<file path="config.mk">
export PLATFORM = asap7
export DESIGN_NAME = ahb_ifetch_master
export DESIGN_NICKNAME = d
export VERILOG_FILES = /design/src/rtl/ahb_ifetch_master_pkg.sv /design/src/rtl/ahb_ifetch_master.sv
export SDC_FILE = /design/constraint.sdc
export NUM_CORES = 1
export LEC_CHECK = 0
export BUFFER_PORTS_ARGS = -buffer_cell BUFx2_ASAP7_75t_R
export CAP_MARGIN = 20
export CORE_MARGIN = 2.5
export CORE_UTILIZATION = 40
export CORNER = BC
export CTS_BUF_LIST = BUFx4_ASAP7_75t_R BUFx8_ASAP7_75t_R BUFx16f_ASAP7_75t_R
export CTS_CLUSTER_SIZE = 20
export DETAILED_ROUTE_END_ITERATION = 6
export PLACE_DENSITY = 0.62
export REMOVE_ABC_BUFFERS = 1
export SYNTH_ARGS = -nofsm -noshare
export SYNTH_HDL_FRONTEND = slang
export SYNTH_SLANG_ARGS = --single-unit
</file>
<file path="constraint.sdc">
# times in ps, capacitances in fF
create_clock -name clk -period 620 [get_ports clk]
set_clock_uncertainty 15 [all_clocks]
set_input_delay 0 -clock clk [delete_from_list [all_inputs] [get_ports clk]]
set_output_delay 0 -clock clk [all_outputs]
set_load 1 [all_outputs]
</file>
<file path="src/rtl/ahb_ifetch_master_pkg.sv">
// Shared AHB-Lite encodings and the instruction-fetch FSM state type.
package ahb_ifetch_master_pkg;

   typedef enum logic [1:0] {
      HTRANS_IDLE   = 2'b00,
      HTRANS_BUSY   = 2'b01,
      HTRANS_NONSEQ = 2'b10,
      HTRANS_SEQ    = 2'b11
   } htrans_t;

   localparam logic [2:0] HSIZE_WORD    = 3'b010;
   localparam logic [2:0] HBURST_SINGLE = 3'b000;
   localparam logic       HRESP_OKAY    = 1'b0;
   localparam logic       HRESP_ERROR   = 1'b1;

   typedef enum logic [1:0] {
      ST_IDLE = 2'b00,
      ST_ADDR = 2'b01,
      ST_DATA = 2'b10,
      ST_ERR  = 2'b11
   } ifetch_state_t;

endpackage

</file>
<file path="src/rtl/ahb_ifetch_master.sv">
// Read-only AHB-Lite instruction fetcher: one single-beat word read in flight,
// owns the fetch PC and hands back each instruction with its address.
module ahb_ifetch_master
   import ahb_ifetch_master_pkg::*;
#(
   parameter int                ADDR_W   = 32,
   parameter int                DATA_W   = 32,
   parameter logic [ADDR_W-1:0] RESET_PC = 32'h0000_0004
) (
   input  logic              clk,
   input  logic              reset,
   input  logic              fetch_req,
   input  logic              redirect_valid,
   input  logic [ADDR_W-1:0] redirect_pc,
   output logic              instr_valid,
   output logic [DATA_W-1:0] instr,
   output logic [ADDR_W-1:0] instr_pc,
   output logic              fetch_err,
   output logic              busy,
   output logic [ADDR_W-1:0] HADDR,
   output logic [1:0]        HTRANS,
   output logic              HWRITE,
   output logic [2:0]        HSIZE,
   output logic [2:0]        HBURST,
   input  logic              HREADY,
   input  logic [DATA_W-1:0] HRDATA,
   input  logic              HRESP
);

   ifetch_state_t     r_state, w_state_nxt;
   htrans_t           r_htrans, w_htrans_nxt;
   logic [ADDR_W-1:0] r_pc, w_pc_nxt;
   logic [ADDR_W-1:0] r_haddr, w_haddr_nxt;
   logic [DATA_W-1:0] r_instr;
   logic [ADDR_W-1:0] r_instr_pc;
   logic              r_instr_valid, w_instr_valid_nxt;
   logic              r_fetch_err, w_fetch_err_nxt;
   logic              r_drop_pending, w_drop_nxt;
   logic              w_load_instr;
   logic [ADDR_W-1:0] w_redir_pc;

   assign w_redir_pc = {redirect_pc[ADDR_W-1:2], 2'b00};

   always_comb begin
      w_state_nxt       = r_state;
      w_htrans_nxt      = r_htrans;
      w_pc_nxt          = r_pc;
      w_haddr_nxt       = r_haddr;
      w_drop_nxt        = r_drop_pending;
      w_instr_valid_nxt = 1'b0;
      w_fetch_err_nxt   = 1'b0;
      w_load_instr      = 1'b0;
      case (r_state)
         ST_IDLE: begin
            w_htrans_nxt = HTRANS_IDLE;
            if (redirect_valid) begin
               w_pc_nxt = w_redir_pc;
            end else begin
               w_pc_nxt = r_pc;
            end
            if (fetch_req) begin
               w_haddr_nxt  = redirect_valid ? w_redir_pc : r_pc;
               w_htrans_nxt = HTRANS_NONSEQ;
               w_state_nxt  = ST_ADDR;
            end else begin
               w_state_nxt  = ST_IDLE;
            end
         end
         ST_ADDR: begin
            if (HREADY) begin
               w_htrans_nxt = HTRANS_IDLE;
               w_state_nxt  = ST_DATA;
            end else begin
               w_state_nxt  = ST_ADDR;
            end
         end
         ST_DATA: begin
            // A slave that errors without the two-cycle handshake is still an error completion.
            if (HRESP == HRESP_ERROR) begin
               if (HREADY) begin
                  w_fetch_err_nxt = 1'b1;
                  w_drop_nxt      = 1'b0;
                  w_state_nxt     = ST_IDLE;
               end else begin
                  w_state_nxt     = ST_ERR;
               end
            end else if (HREADY) begin
               if (!r_drop_pending && !redirect_valid) begin
                  w_instr_valid_nxt = 1'b1;
                  w_load_instr      = 1'b1;
                  w_pc_nxt          = r_pc + ADDR_W'(4);
               end else begin
                  w_instr_valid_nxt = 1'b0;
               end
               w_drop_nxt  = 1'b0;
               w_state_nxt = ST_IDLE;
            end else begin
               w_state_nxt = ST_DATA;
            end
         end
         ST_ERR: begin
            if (HREADY) begin
               w_fetch_err_nxt = 1'b1;
               w_drop_nxt      = 1'b0;
               w_state_nxt     = ST_IDLE;
            end else begin
               w_state_nxt     = ST_ERR;
            end
         end
         default: begin
            w_htrans_nxt = HTRANS_IDLE;
            w_state_nxt  = ST_IDLE;
         end
      endcase
      // Mid-transfer redirect: the bus beat still finishes, but its data belongs to the old PC.
      if (redirect_valid && (r_state != ST_IDLE)) begin
         w_pc_nxt   = w_redir_pc;
         w_drop_nxt = (w_state_nxt != ST_IDLE);
      end else begin
         w_drop_nxt = w_drop_nxt;
      end
   end

   always_ff @(posedge clk) begin
      if (!reset) begin
         r_state        <= ST_IDLE;
         r_htrans       <= HTRANS_IDLE;
         r_pc           <= RESET_PC;
         r_haddr        <= '0;
         r_instr        <= '0;
         r_instr_pc     <= '0;
         r_instr_valid  <= 1'b0;
         r_fetch_err    <= 1'b0;
         r_drop_pending <= 1'b0;
      end else begin
         r_state        <= w_state_nxt;
         r_htrans       <= w_htrans_nxt;
         r_pc           <= w_pc_nxt;
         r_haddr        <= w_haddr_nxt;
         r_instr_valid  <= w_instr_valid_nxt;
         r_fetch_err    <= w_fetch_err_nxt;
         r_drop_pending <= w_drop_nxt;
         if (w_load_instr) begin
            r_instr    <= HRDATA;
            r_instr_pc <= r_haddr;
         end else begin
            r_instr    <= r_instr;
            r_instr_pc <= r_instr_pc;
         end
      end
   end

   assign instr_valid = r_instr_valid;
   assign instr       = r_instr;
   assign instr_pc    = r_instr_pc;
   assign fetch_err   = r_fetch_err;
   assign busy        = (r_state != ST_IDLE);
   assign HADDR       = r_haddr;
   assign HTRANS      = r_htrans;
   assign HWRITE      = 1'b0;
   assign HSIZE       = HSIZE_WORD;
   assign HBURST      = HBURST_SINGLE;

endmodule

</file>
==> metrics.txt, run 1 <==
# TYPE chip_impl_metric gauge
chip_impl_info{name="run_status",value="finished, violations left"} 1
chip_impl_info{name="violations",value="negative hold slack"} 1
chip_impl_metric{name="avgViaCountPerCell",unit=""} 6.47
chip_impl_metric{name="worst_r2r_setup_slack",unit="ps"} 190
chip_impl_info{name="critPathCaptureType",value="register"} 1
chip_impl_metric{name="vias",unit=""} 10008
chip_impl_metric{name="cp_data_required_time",unit="ps"} 676
chip_impl_info{name="path_cells",value="INVx1, NAND2x1, OR5x2, BUFx3, NAND2x1, OA211x2, BUFx2, BUFx2, BUFx2"} 1
chip_impl_metric{name="final_critical_path_setup_slack",unit="ps"} 190
chip_impl_metric{name="numCtsBuffers",unit=""} 17
chip_impl_metric{name="worstPathArrival",unit="ps"} 486
chip_impl_metric{name="die_area",unit="um^2"} 436
chip_impl_metric{name="clkTransAtPathRegs",unit="ps"} 11
chip_impl_info{name="cp-start-kind",value="register"} 1
chip_impl_metric{name="grt_first_pass_wirelength",unit="um"} 4230
chip_impl_metric{name="final.setup.tns",unit="ps"} 0
chip_impl_metric{name="pre_cts_slack",unit="ps"} 235
chip_impl_metric{name="core_outline_area",unit="um^2"} 248
chip_impl_metric{name="placementRows",unit=""} 58
chip_impl_metric{name="gp_routability_congestion",unit=""} 0.541
chip_impl_metric{name="total_power",unit="mW"} 1.07
chip_impl_metric{name="drt_iter0_markers",unit=""} 190
chip_impl_metric{name="worst-r2r-cell-count",unit=""} 9
chip_impl_metric{name="min_period_over_period",unit="%"} 69.4
chip_impl_metric{name="clock_latency",unit="ps"} 80
chip_impl_info{name="critPathSlowestCell",value="OR5x2"} 1
chip_impl_metric{name="synth.cell_area",unit="um^2"} 101
chip_impl_info{name="worst_hold_path_type",value="in -> reg"} 1
chip_impl_metric{name="syn_avg_cell_area",unit="um^2"} 0.123
chip_impl_info{name="tritoncts_clock_tree",value="done"} 1
chip_impl_metric{name="pin_count_of_the_biggest_net_entering_global_routing",unit=""} 85
chip_impl_metric{name="synth_cell_types",unit=""} 35
chip_impl_metric{name="cts_h_tree_depth",unit=""} 4
chip_impl_metric{name="finalWorstPathRequiredPeriod",unit="ps"} 430
chip_impl_metric{name="globalRoute.totalOverflow",unit=""} 0
chip_impl_metric{name="io-pin-count",unit=""} 178
chip_impl_info{name="r2r_end",value="instr[20]$_SDFFE_PN0P_"} 1
chip_impl_metric{name="drc_errors",unit=""} 0
chip_impl_metric{name="largest_fanout_of_any_net_on_the_critical_path",unit=""} 51
chip_impl_metric{name="max_cap_violations",unit=""} 0
chip_impl_metric{name="post_route_cells_drive_above_1_share",unit="%"} 61.0
chip_impl_info{name="yosys-top-cells-area",value="DFFHQNx1 (39%), OA211x2 (14%), NAND2x1 (7.6%), AO21x1 (6.3%), INVx1 (5.5%)"} 1
chip_impl_info{name="critical_path.most_common_cell",value="BUFx2"} 1
chip_impl_metric{name="synth_warnings",unit=""} 1
chip_impl_info{name="startpoint_of_the_worst_slack_reg_to_reg_timing_path",value="r_state[1]$_SDFF_PN0_"} 1
chip_impl_info{name="worstHoldStart",value="redirect_pc[20]"} 1
chip_impl_metric{name="highest_clock_rate",unit="MHz"} 2320
chip_impl_metric{name="detailedPlacementHpwl",unit="um"} 1810
chip_impl_metric{name="number_of_buffers_and_inverters_on_the_critical_path",unit=""} 5
chip_impl_info{name="clock-root-buffer",value="BUFx4"} 1
chip_impl_metric{name="drt.antenna.violating_nets",unit=""} 0
chip_impl_metric{name="grt_pass1_vias",unit=""} 7947
chip_impl_metric{name="clock_sinks",unit=""} 134
chip_impl_metric{name="globalRouteTotalUtil",unit="%"} 7.48
chip_impl_metric{name="synth-seq-area-share",unit="%"} 38.8
chip_impl_metric{name="ys_seq_elements",unit=""} 134
chip_impl_metric{name="hold_viol_final",unit=""} 67
chip_impl_metric{name="floorplan.initialDensity",unit="%"} 40.7
chip_impl_metric{name="vdd.ir_drop.worst",unit="uV"} 3120
chip_impl_metric{name="num_antenna_cells",unit=""} 0
chip_impl_info{name="setup.worst_path.start",value="r_state[1]$_SDFF_PN0_"} 1
chip_impl_metric{name="area_delta_synth_final",unit="%"} 52.4
chip_impl_metric{name="die_h",unit="um"} 20.9
chip_impl_info{name="timing.critical_path.to",value="instr[20]$_SDFFE_PN0P_"} 1
chip_impl_metric{name="post_drt_wl_per_cell",unit="um"} 2.07
chip_impl_metric{name="max-clock-path-buffers",unit=""} 2
chip_impl_metric{name="setup_viol",unit=""} 0
chip_impl_metric{name="route.final.wire_length",unit="um"} 3200
chip_impl_metric{name="die_w",unit="um"} 20.9
chip_impl_metric{name="critical_path.max_stage_delay",unit="ps"} 84
chip_impl_metric{name="slew_headroom",unit="%"} 30.7
chip_impl_metric{name="finalHoldWorstSlack",unit="ps"} -33.2
chip_impl_metric{name="p_leak",unit="nW"} 97.5
chip_impl_metric{name="synthCells",unit=""} 822
chip_impl_info{name="synth_largest_area_cell",value="DFFHQNx1"} 1
chip_impl_metric{name="post-cts-setup-buffers",unit=""} 0
chip_impl_metric{name="final_max_slew_viol_count",unit=""} 0
chip_impl_metric{name="slew_at_the_pin_with_the_worst_max_slew_slack",unit="ps"} 222
chip_impl_metric{name="post-synth-top-area-fraction",unit="%"} 38.8
chip_impl_info{name="rsz0062_at_grt",value="false"} 1
chip_impl_metric{name="critical_path_cell_count",unit=""} 9
chip_impl_info{name="critPathKind",value="reg -> reg"} 1
chip_impl_metric{name="placement.io_buffers",unit=""} 167
chip_impl_metric{name="drt-pass1-iter-count",unit=""} 4
chip_impl_metric{name="nNetsFinal",unit=""} 1489
chip_impl_info{name="path_delay_family",value="simple AND/OR/NAND/NOR gates"} 1
chip_impl_metric{name="pwr_density_cell",unit="mW/mm^2"} 6960
[kinds of logic (layout without fill, tap and decap cells)]
family / count (synthesis) / in the layout / synth area share [%]
AOI/OAI and AO/OA: 278 / 278 / 30.5
buffers and inverters: 205 / 809 / 11.4
and+or+nand+nor: 192 / 192 / 17.4
DFF: 134 / 134 / 38.8
xor gates and xnor gates: 11 / 11 / 1.81
other: 2 / 8 / 0.0868
[state kept, by name, indices dropped and copies added (netlist names)]
| signal | flops |
|---|---|
| r_pc | 32 |
| HADDR | 32 |
| HTRANS | 1 |
| r_state | 2 |
| instr_valid | 1 |
| fetch_err | 1 |
| instr | 32 |
| r_drop_pending | 1 |
| instr_pc | 32 |
[cells in the final DEF (no fill, tap or decap), drive strengths merged, types with 2 or more instances in the layout]
master / count
AOI211: 4
BUF: 675
OR2: 8
AND3: 12
INV: 134
OR4: 16
OA211: 122
NOR2: 28
AOI21: 5
TIELO: 7
AO32: 3
OA21: 29
NAND2: 87
XNOR2: 10
AO221: 13
OR3: 16
AO22: 5
OR5: 5
AND2: 16
DFFHQN: 134
AND4: 2
OAI21: 21
AO21: 72
AOI22: 4
[through the flow]
step,utilization [%],cell area [um^2],hold WS [ps],std cells
after floorplan,-,95.0,-15.5,749
after global placement,44.9,111,5.53,1039
after detailed placement,44.9,111,5.35,1039
after CTS,54.3,135,-60.9,1289
after global routing,62.0,154,-34.6,1548
final,62.0,154,-33.2,1548
[worst register-to-register path: cells and delay by family, from the launching register on]
| family | cells | stage delay, ps |
|---|---|---|
| AOI/OAI and AO/OA | 1 | 27 |
| buffers and inverters | 5 | 156 |
| DFF | 1 | 61 |
| and+or+nand+nor | 3 | 163 |
[what timing repair did]
action / in CTS / in global routing
endpoints found under the setup margin: 0 / 0
resized for setup: 0 / 0
hold endpoints to repair: 119 / 107
hold buffers: 218 / 259
[layout make-up]
class                           count  area, um^2
Tie cell                            8       0.350
Fill cell                        1324        94.2
Clock buffer                       24        6.90
Sequential cell                   134        39.1
Multi-Input combinational cell    481        50.1
Tap cell                          116        3.38
Timing Repair Buffer              651        47.6
Inverter                          126        5.51
Clock inverter                      8       0.627
[synthesized netlist by cell type]
cell / instances
TIELOx1: 1
XNOR2x2: 6
AOI22x1: 4
NAND2x1: 87
OR4x2: 3
AO22x2: 1
OAI21x1: 21
AO21x1: 72
AOI211x1: 4
BUFx3: 8
TIEHIx1: 1
OR2x2: 8
AO22x1: 4
AND2x2: 16
OA21x2: 29
AO221x1: 13
OR5x1: 5
BUFx2: 69
AND3x1: 12
NOR3x1: 1
OR4x1: 13
DFFHQNx1: 134
AO32x1: 3
NAND3x1: 1
NOR2x2: 2
XOR2x2: 1
AND4x1: 2
INVx1: 126
XNOR2x1: 4
AOI21x1: 5
OR3x1: 15
NOR2x1: 26
OR3x2: 1
OA211x2: 122
BUFx6f: 2
[report_power, final]
group          switching (mW)  total [mW]  internal (mW)
combinational          0.0824       0.201          0.119
clock                   0.166       0.496          0.330
sequential             0.0195       0.370          0.351
total                   0.268        1.07          0.800
[worst min-delay path by stage]
stage / endpoint / slack [ps] / cells after the start
CTS: r_pc[17]$_SDFFE_PN0P_ / -61 / 4
detailed placement: fetch_err$_SDFF_PN0_ / 5 / 2
global placement: fetch_err$_SDFF_PN0_ / 6 / 2
global route: HADDR[23]$_SDFFE_PN0P_ / -35 / 5
finish: HADDR[20]$_SDFFE_PN0P_ / -33 / 5
floorplan: r_pc[12]$_SDFFE_PN0P_ / -16 / 1
[routing by layer]
metal  global-route usage, %  vias to the layer above  share of wire [%]  wire [um]
M2                      17.4                     5309                 39       1260
M3                      13.9                      607                 47       1500
M5                      2.68                        2                4.2        135
M4                      2.66                      115                9.3        299
M6                         0                        0                  0          0
M1                         -                     3975                  -          -
M7                         0                        -                  0          0
No activity file was read; power rests on OpenSTA's default activity.
==> run 2: changes to the inputs <==
==> constraint.sdc (replaced) <==
# times in ps, capacitances in fF
create_clock -name clk -period 435 [get_ports clk]
set_clock_uncertainty 15 [all_clocks]
set_input_delay 0 -clock clk [delete_from_list [all_inputs] [get_ports clk]]
set_output_delay 0 -clock clk [all_outputs]
set_load 1 [all_outputs]
==> metrics.txt, run 2 (synthesis results as in run 1) <==
# TYPE chip_impl_metric gauge
chip_impl_metric{name="placementRows",unit=""} 58
chip_impl_metric{name="final_area",unit="um^2"} 154
chip_impl_metric{name="highest_clock_rate",unit="MHz"} 3000
chip_impl_metric{name="max-clock-path-buffers",unit=""} 2
chip_impl_metric{name="max_cap_violations",unit=""} 0
chip_impl_metric{name="post-place-cells",unit=""} 1041
chip_impl_metric{name="global_route.usage.m2",unit="%"} 17.4
chip_impl_metric{name="grt_pass1_vias",unit=""} 7934
chip_impl_metric{name="worstPathArrival",unit="ps"} 387
chip_impl_metric{name="globalRouteTotalUtil",unit="%"} 7.48
chip_impl_metric{name="vias",unit=""} 9904
chip_impl_metric{name="globalRoute.totalOverflow",unit=""} 0
chip_impl_metric{name="detailedPlacementHpwl",unit="um"} 1820
chip_impl_metric{name="pwr_density_cell",unit="mW/mm^2"} 10100
chip_impl_metric{name="drt.antenna.violating_nets",unit=""} 0
chip_impl_info{name="run_status",value="finished, violations left"} 1
chip_impl_metric{name="placedInstanceArea",unit="um^2"} 112
chip_impl_metric{name="final_critical_path_setup_slack",unit="ps"} 102
chip_impl_metric{name="largest_fanout_of_any_net_on_the_critical_path",unit=""} 39
chip_impl_metric{name="post_cts.resized_instances",unit=""} 0
chip_impl_info{name="layout_common_cells",value="BUFx2 (643), DFFHQNx1 (134), INVx1 (126)"} 1
chip_impl_metric{name="vdd.ir_drop.worst",unit="uV"} 4610
chip_impl_metric{name="floorplan.initialDensity",unit="%"} 40.7
chip_impl_metric{name="numCtsBuffers",unit=""} 17
chip_impl_info{name="worst_hold_path_type",value="in -> reg"} 1
chip_impl_metric{name="post_route_cells_drive_above_1_share",unit="%"} 61.0
chip_impl_info{name="tritoncts_clock_tree",value="done"} 1
chip_impl_metric{name="post_drt_wl_per_cell",unit="um"} 2.01
chip_impl_metric{name="finalWorstPathRequiredPeriod",unit="ps"} 333
chip_impl_info{name="critical_path.most_common_cell",value="BUFx2"} 1
chip_impl_info{name="clock-root-buffer",value="BUFx4"} 1
chip_impl_metric{name="route.final.wire_length",unit="um"} 3120
chip_impl_metric{name="min_period_over_period",unit="%"} 76.6
chip_impl_metric{name="drt_iter0_markers",unit=""} 184
chip_impl_metric{name="final.setup.tns",unit="ps"} 0
chip_impl_metric{name="wl_m2",unit="um"} 1240
chip_impl_info{name="rsz0062_at_grt",value="false"} 1
chip_impl_metric{name="route.m4.wl",unit="um"} 296
chip_impl_metric{name="grt_first_pass_wirelength",unit="um"} 4220
chip_impl_metric{name="final_max_slew_viol_count",unit=""} 0
chip_impl_metric{name="gp_routability_congestion",unit=""} 0.541
chip_impl_metric{name="pre_cts_slack",unit="ps"} 144
chip_impl_metric{name="pin_count_of_the_biggest_net_entering_global_routing",unit=""} 59
chip_impl_info{name="commonest_non_fill_non_tap_cell_in_the_layout",value="BUFx2"} 1
chip_impl_metric{name="io-pin-count",unit=""} 178
chip_impl_metric{name="m3_usage",unit="%"} 13.8
chip_impl_metric{name="area_delta_synth_final",unit="%"} 52.9
chip_impl_metric{name="p_leak",unit="nW"} 97.8
chip_impl_info{name="violations",value="negative hold slack"} 1
chip_impl_metric{name="cp_data_required_time",unit="ps"} 489
chip_impl_metric{name="nNetsFinal",unit=""} 1490
chip_impl_metric{name="routed_wire_length_on_m3",unit="um"} 1430
chip_impl_metric{name="drt-pass1-iter-count",unit=""} 4
chip_impl_metric{name="cts_h_tree_depth",unit=""} 4
chip_impl_metric{name="clkTransAtPathRegs",unit="ps"} 11
chip_impl_info{name="path_delay_family",value="simple AND/OR/NAND/NOR gates"} 1
chip_impl_metric{name="finalHoldWorstSlack",unit="ps"} -30.1
chip_impl_metric{name="avgViaCountPerCell",unit=""} 6.40
chip_impl_metric{name="drc_errors",unit=""} 0
chip_impl_info{name="critPathKind",value="reg -> reg"} 1
chip_impl_metric{name="placement.io_buffers",unit=""} 167
chip_impl_metric{name="post-cts-setup-buffers",unit=""} 0
chip_impl_metric{name="die_area",unit="um^2"} 436
chip_impl_metric{name="slew_headroom",unit="%"} 40.8
chip_impl_info{name="critPathCaptureType",value="register"} 1
chip_impl_info{name="cp-start-kind",value="register"} 1
chip_impl_metric{name="num_antenna_cells",unit=""} 0
chip_impl_metric{name="critical_path.max_stage_delay",unit="ps"} 64
chip_impl_metric{name="hold_viol_final",unit=""} 52
chip_impl_metric{name="die_w",unit="um"} 20.9
chip_impl_metric{name="finalNonFillerCells",unit=""} 1548
chip_impl_metric{name="setup_viol",unit=""} 0
chip_impl_metric{name="clock_latency",unit="ps"} 79
chip_impl_metric{name="core_outline_area",unit="um^2"} 248
chip_impl_metric{name="slew_at_the_pin_with_the_worst_max_slew_slack",unit="ps"} 189
chip_impl_metric{name="globalRoutem4Util",unit="%"} 2.87
chip_impl_metric{name="die_h",unit="um"} 20.9
chip_impl_info{name="critPathSlowestCell",value="OR5x2"} 1
chip_impl_metric{name="number_of_buffers_and_inverters_on_the_critical_path",unit=""} 5
chip_impl_metric{name="clock_sinks",unit=""} 134
chip_impl_info{name="path_cells",value="INVx1, NAND2x1, OR5x2, BUFx6f, NAND2x1, OA211x2, BUFx2, BUFx2, BUFx2"} 1
chip_impl_info{name="globalRoute.busiestLayer",value="M2"} 1
[run 2: worst min-delay path, cell delays in order]
cell     delay (ps)
BUFx2            11
BUFx2            12
BUFx2            13
AO21x1           15
OA211x2          22
[run 2: metal layers]
| layer | vias to the layer above | part of all wire [%] |
|---|---|---|
| M1 | 3976 | - |
| M2 | 5262 | 40 |
| M3 | 555 | 46 |
| M4 | 111 | 9.5 |
| M5 | 0 | 4.7 |
| M6 | 0 | 0 |
| M7 | - | 0 |
[run 2: path summary, 6_finish.rpt]
check,from,end,slack [ps],depth (start not counted)
hold / removal,redirect_pc[15],HADDR[15]$_SDFFE_PN0P_,-30,5
hold reg to reg,r_drop_pending$_SDFFE_PN0P_,r_drop_pending$_SDFFE_PN0P_,33,2
setup reg to reg,r_state[1]$_SDFF_PN0_,instr[28]$_SDFFE_PN0P_,102,9
setup / recovery,r_state[1]$_SDFF_PN0_,instr[28]$_SDFFE_PN0P_,102,9
[run 2: stage by stage]
| step | power [mW] | util (%) |
|---|---|---|
| 6_report | 1.55 | 62.2 |
| 5_1_grt | 1.59 | 62.2 |
| 3_3_place_gp | 0.735 | 45.0 |
| 2_1_floorplan | 0.673 | - |
| 4_1_cts | 1.51 | 54.5 |
| 3_5_place_dp | 0.736 | 45.0 |
[run 2: layout make-up]
class                      instances  area [um^2]
tap                              116         3.38
clock inverter                     6        0.481
multi-input combinational        481         50.1
inverter                         126         5.51
sequential                       134         39.1
tie                                8        0.350
clock buffer                      25         7.36
timing repair buffer             652         47.8
fill                            1342         93.7
[run 2: report_power, final]
group | internal, mW | leakage, nW | switching, mW
sequential | 0.500 | 21.8 | 0.0277
combinational | 0.173 | 68.2 | 0.118
clock | 0.500 | 7.72 | 0.235
total | 1.17 | 97.8 | 0.381
[run 2: repair_timing]
| item | in CTS | in global routing |
|---|---|---|
| hold buffers | 216 | 260 |
| hold endpoints to repair | 121 | 109 |
| endpoints found under the setup margin | 0 | 0 |
==> run 3: changes to the inputs <==
--- a/config.mk
+++ b/config.mk
@@ -5,6 +5,7 @@
 export SDC_FILE = /design/constraint.sdc
 export NUM_CORES = 1
 export LEC_CHECK = 0
+export ABC_AREA = 1
 export BUFFER_PORTS_ARGS = -buffer_cell BUFx2_ASAP7_75t_R
 export CAP_MARGIN = 20
 export CORE_MARGIN = 2.5
@@ -13,7 +14,7 @@
 export CTS_BUF_LIST = BUFx4_ASAP7_75t_R BUFx8_ASAP7_75t_R BUFx16f_ASAP7_75t_R
 export CTS_CLUSTER_SIZE = 20
 export DETAILED_ROUTE_END_ITERATION = 6
-export PLACE_DENSITY = 0.62
+export PLACE_DENSITY = 0.64
 export REMOVE_ABC_BUFFERS = 1
 export SYNTH_ARGS = -nofsm -noshare
 export SYNTH_HDL_FRONTEND = slang
==> constraint.sdc (replaced) <==
# times in ps, capacitances in fF
create_clock -name clk -period 280 [get_ports clk]
set_clock_uncertainty 15 [all_clocks]
set_input_delay 0 -clock clk [delete_from_list [all_inputs] [get_ports clk]]
set_output_delay 0 -clock clk [all_outputs]
set_load 1 [all_outputs]
==> metrics.txt, run 3 <==
# TYPE chip_impl_metric gauge
chip_impl_metric{name="io-pin-count",unit=""} 178
chip_impl_metric{name="synthCells",unit=""} 938
chip_impl_metric{name="min_period_over_period",unit="%"} 96.2
chip_impl_metric{name="core_outline_area",unit="um^2"} 268
chip_impl_metric{name="postLayoutCoreUtil",unit="%"} 62.8
chip_impl_metric{name="area_delta_synth_final",unit="%"} 53.0
chip_impl_metric{name="ys_seq_elements",unit=""} 134
chip_impl_info{name="critPathCaptureType",value="register"} 1
chip_impl_info{name="layout_common_cells",value="BUFx2 (686), INVx1 (138), DFFHQNx1 (134)"} 1
chip_impl_metric{name="worst-r2r-cell-count",unit=""} 10
chip_impl_metric{name="num_antenna_cells",unit=""} 0
chip_impl_info{name="worst_hold_path_type",value="in -> reg"} 1
chip_impl_metric{name="avgViaCountPerCell",unit=""} 6.14
chip_impl_info{name="synth_largest_area_cell",value="DFFHQNx1"} 1
chip_impl_metric{name="grt_pass1_vias",unit=""} 8721
chip_impl_metric{name="nNetsFinal",unit=""} 1667
chip_impl_info{name="worst_hold_path.endpoint",value="r_pc[28]$_SDFFE_PN0P_"} 1
chip_impl_info{name="globalRoute.busiestLayer",value="M2"} 1
chip_impl_metric{name="slew_at_the_pin_with_the_worst_max_slew_slack",unit="ps"} 98.0
chip_impl_metric{name="synth_cell_types",unit=""} 29
chip_impl_info{name="critPathKind",value="reg -> reg"} 1
chip_impl_metric{name="post_drt_wl_per_cell",unit="um"} 1.93
chip_impl_metric{name="finalWorstPathRequiredPeriod",unit="ps"} 269
chip_impl_metric{name="detailedPlacementHpwl",unit="um"} 2010
chip_impl_metric{name="clock_latency",unit="ps"} 79
chip_impl_metric{name="hold_path_depth",unit=""} 10
chip_impl_metric{name="floorplan.initialDensity",unit="%"} 41.1
chip_impl_metric{name="globalRouteTotalUtil",unit="%"} 7.53
chip_impl_metric{name="syn_avg_cell_area",unit="um^2"} 0.117
chip_impl_metric{name="globalRoute.totalOverflow",unit=""} 0
chip_impl_metric{name="route.final.wire_length",unit="um"} 3350
chip_impl_metric{name="vdd.ir_drop.worst",unit="uV"} 7450
chip_impl_info{name="startpoint_of_the_worst_slack_reg_to_reg_timing_path",value="r_state[0]$_SDFF_PN0_"} 1
chip_impl_metric{name="asr_flop_ratio_synth",unit="%"} 0
chip_impl_metric{name="worstPathArrival",unit="ps"} 323
chip_impl_metric{name="m3_usage",unit="%"} 14.5
chip_impl_metric{name="pin_count_of_the_biggest_net_entering_global_routing",unit=""} 52
chip_impl_metric{name="pre_cts_slack",unit="ps"} 45.2
chip_impl_metric{name="placement.io_buffers",unit=""} 167
chip_impl_info{name="tritoncts_clock_tree",value="done"} 1
chip_impl_metric{name="power.sequential.fraction",unit="%"} 33.1
chip_impl_metric{name="clock_sinks",unit=""} 134
chip_impl_metric{name="setup_viol",unit=""} 0
chip_impl_metric{name="placedInstanceArea",unit="um^2"} 122
chip_impl_metric{name="cp_data_required_time",unit="ps"} 333
chip_impl_metric{name="synth-seq-area-share",unit="%"} 35.6
chip_impl_metric{name="post-cts-setup-buffers",unit=""} 0
chip_impl_metric{name="highest_clock_rate",unit="MHz"} 3710
chip_impl_info{name="cp-start-kind",value="register"} 1
chip_impl_metric{name="largest_fanout_of_any_net_on_the_critical_path",unit=""} 25
chip_impl_info{name="commonest_non_fill_non_tap_cell_in_the_layout",value="BUFx2"} 1
chip_impl_metric{name="drt-pass1-iter-count",unit=""} 4
chip_impl_metric{name="drt.antenna.violating_nets",unit=""} 0
chip_impl_info{name="worstHoldStart",value="redirect_pc[28]"} 1
chip_impl_metric{name="final_max_slew_viol_count",unit=""} 0
chip_impl_metric{name="clkTransAtPathRegs",unit="ps"} 12
chip_impl_metric{name="pwr_density_cell",unit="mW/mm^2"} 14900
chip_impl_metric{name="post_route_cells_drive_above_1_share",unit="%"} 55.6
chip_impl_metric{name="final_critical_path_setup_slack",unit="ps"} 10.6
chip_impl_metric{name="hold_viol_final",unit=""} 0
chip_impl_metric{name="die_area",unit="um^2"} 465
chip_impl_metric{name="globalRoutem4Util",unit="%"} 2.74
chip_impl_metric{name="vias",unit=""} 10622
chip_impl_metric{name="max_cap_violations",unit=""} 0
chip_impl_info{name="synth.top_cells.by_count",value="INVx1 (138), DFFHQNx1 (134), NAND2x1 (129), NOR2x1 (104), AO21x1 (85)"} 1
chip_impl_metric{name="cts_h_tree_depth",unit=""} 4
chip_impl_metric{name="p_sw",unit="uW"} 671
chip_impl_info{name="synth_top_flop_cell",value="DFFHQNx1"} 1
chip_impl_metric{name="post_cts.resized_instances",unit=""} 0
chip_impl_metric{name="placementRows",unit=""} 60
chip_impl_metric{name="synth.cell_area",unit="um^2"} 110
chip_impl_metric{name="total_power",unit="mW"} 2.50
chip_impl_metric{name="ctsHoldBuffers",unit=""} 245
chip_impl_metric{name="drc_errors",unit=""} 0
chip_impl_info{name="run_status",value="complete, no violations"} 1
chip_impl_metric{name="global_route.usage.m2",unit="%"} 17.4
chip_impl_metric{name="combinational_cell_fraction_of_total_power",unit="%"} 21.8
chip_impl_metric{name="max-clock-path-buffers",unit=""} 2
chip_impl_metric{name="post-synth-top-area-fraction",unit="%"} 35.6
chip_impl_metric{name="die_h",unit="um"} 21.6
chip_impl_metric{name="synth_warnings",unit=""} 1
chip_impl_metric{name="worst_r2r_setup_slack",unit="ps"} 11
chip_impl_info{name="r2r_end",value="r_pc[12]$_SDFFE_PN0P_"} 1
chip_impl_metric{name="netSwitchingFraction",unit="%"} 26.9
chip_impl_info{name="synth.most_common_cell",value="INVx1"} 1
chip_impl_metric{name="drt_iter0_markers",unit=""} 192
chip_impl_info{name="yosys-top-cells-area",value="DFFHQNx1 (36%), NAND2x1 (10%), OA211x2 (8.5%), NOR2x1 (8.3%), AO21x1 (6.8%)"} 1
chip_impl_info{name="clock-root-buffer",value="BUFx4"} 1
chip_impl_metric{name="final_area",unit="um^2"} 168
chip_impl_metric{name="gp_routability_congestion",unit=""} 0.552
chip_impl_metric{name="p_leak",unit="nW"} 105
chip_impl_metric{name="clkPwrFrac",unit="%"} 45.1
chip_impl_info{name="rsz0062_at_grt",value="false"} 1
chip_impl_metric{name="die_w",unit="um"} 21.6
chip_impl_metric{name="grt_first_pass_wirelength",unit="um"} 4540
chip_impl_metric{name="numCtsBuffers",unit=""} 17
chip_impl_metric{name="slew_headroom",unit="%"} 69.4
chip_impl_metric{name="cellInternalPower",unit="mW"} 1.83
==> run 3: changes by cell type in the layout (fill, tap and decap cells not counted), sizes merged, moves of 13 or more <==
cell / previous run / this run
AO21: 72 / 85
AO221: 13 / 0
AOI21: 5 / 57
BUF: 677 / 728
INV: 132 / 150
NAND2: 87 / 131
NOR2: 28 / 106
OA211: 122 / 80
OAI21: 21 / 50
OR3: 16 / 0
OR4: 16 / 1
==> run 3: power groups by stage <==
| stage | clock (mW) | sequential, mW | combinational, mW |
|---|---|---|---|
| 3_5_place_dp | 0 | 0.847 | 0.366 |
| 5_1_grt | 1.16 | 0.828 | 0.571 |
| 2_1_floorplan | 0 | 0.840 | 0.277 |
| 3_3_place_gp | 0 | 0.846 | 0.364 |
| 6_report | 1.13 | 0.826 | 0.545 |
| 4_1_cts | 1.14 | 0.826 | 0.455 |
==> run 3: cell families after synthesis <==
group,synth area share (%)
buffers and inverters,11.0
DFF,35.6
AOI/OAI and AO/OA,30.4
xor gates and xnor gates,1.61
other,0.0796
and+or+nand+nor,21.3
==> run 3: cell type report <==
type,count,area (um^2)
Clock inverter,9,1.21
Tap cell,120,3.50
Fill cell,1329,99.5
Clock buffer,23,6.94
Sequential cell,134,39.1
Inverter,143,6.36
Tie cell,8,0.350
Timing Repair Buffer,705,52.1
Multi-Input combinational cell,588,58.7
==> run 3: worst max-delay path by stage <==
stage,from,endpoint,slack [ps],depth (start not counted)
global route,r_state[0]$_SDFF_PN0_,r_pc[12]$_SDFFE_PN0P_,7,10
finish,r_state[0]$_SDFF_PN0_,r_pc[12]$_SDFFE_PN0P_,11,10
global placement,r_pc[2]$_SDFFE_PN1P_,r_pc[31]$_SDFFE_PN0P_,47,9
CTS,r_pc[2]$_SDFFE_PN1P_,r_pc[17]$_SDFFE_PN0P_,22,10
floorplan,r_state[1]$_SDFF_PN0_,instr[0]$_SDFFE_PN0P_,-80,4
detailed placement,r_pc[2]$_SDFFE_PN1P_,r_pc[31]$_SDFFE_PN0P_,45,9
==> run 3: routing by layer <==
layer / part of all wire [%] / wire [um]
M2: 40 / 1320
M3: 47 / 1560
M4: 10 / 346
M5: 3.4 / 115
M6: 0 / 0
M7: 0 / 0
==> run 3: through the flow <==
step           TNS, ps  std cells  hold WS, ps
3_3_place_gp         0       1179         3.67
6_report             0       1730         1.43
4_1_cts              0       1456        -63.5
3_5_place_dp         0       1179         3.67
2_1_floorplan    -6413        873        -16.2
5_1_grt              0       1730        0.764
==> run 3: worst max-delay path: stages, from the launching register on <==
cell	delay (ps)
DFFHQNx1	48
AND2x2	36
INVx2	25
NAND2x2	22
INVx4	25
NOR2x1	13
BUFx2	16
NAND2x1	7
BUFx2	14
AOI21x1	8
BUFx2	17
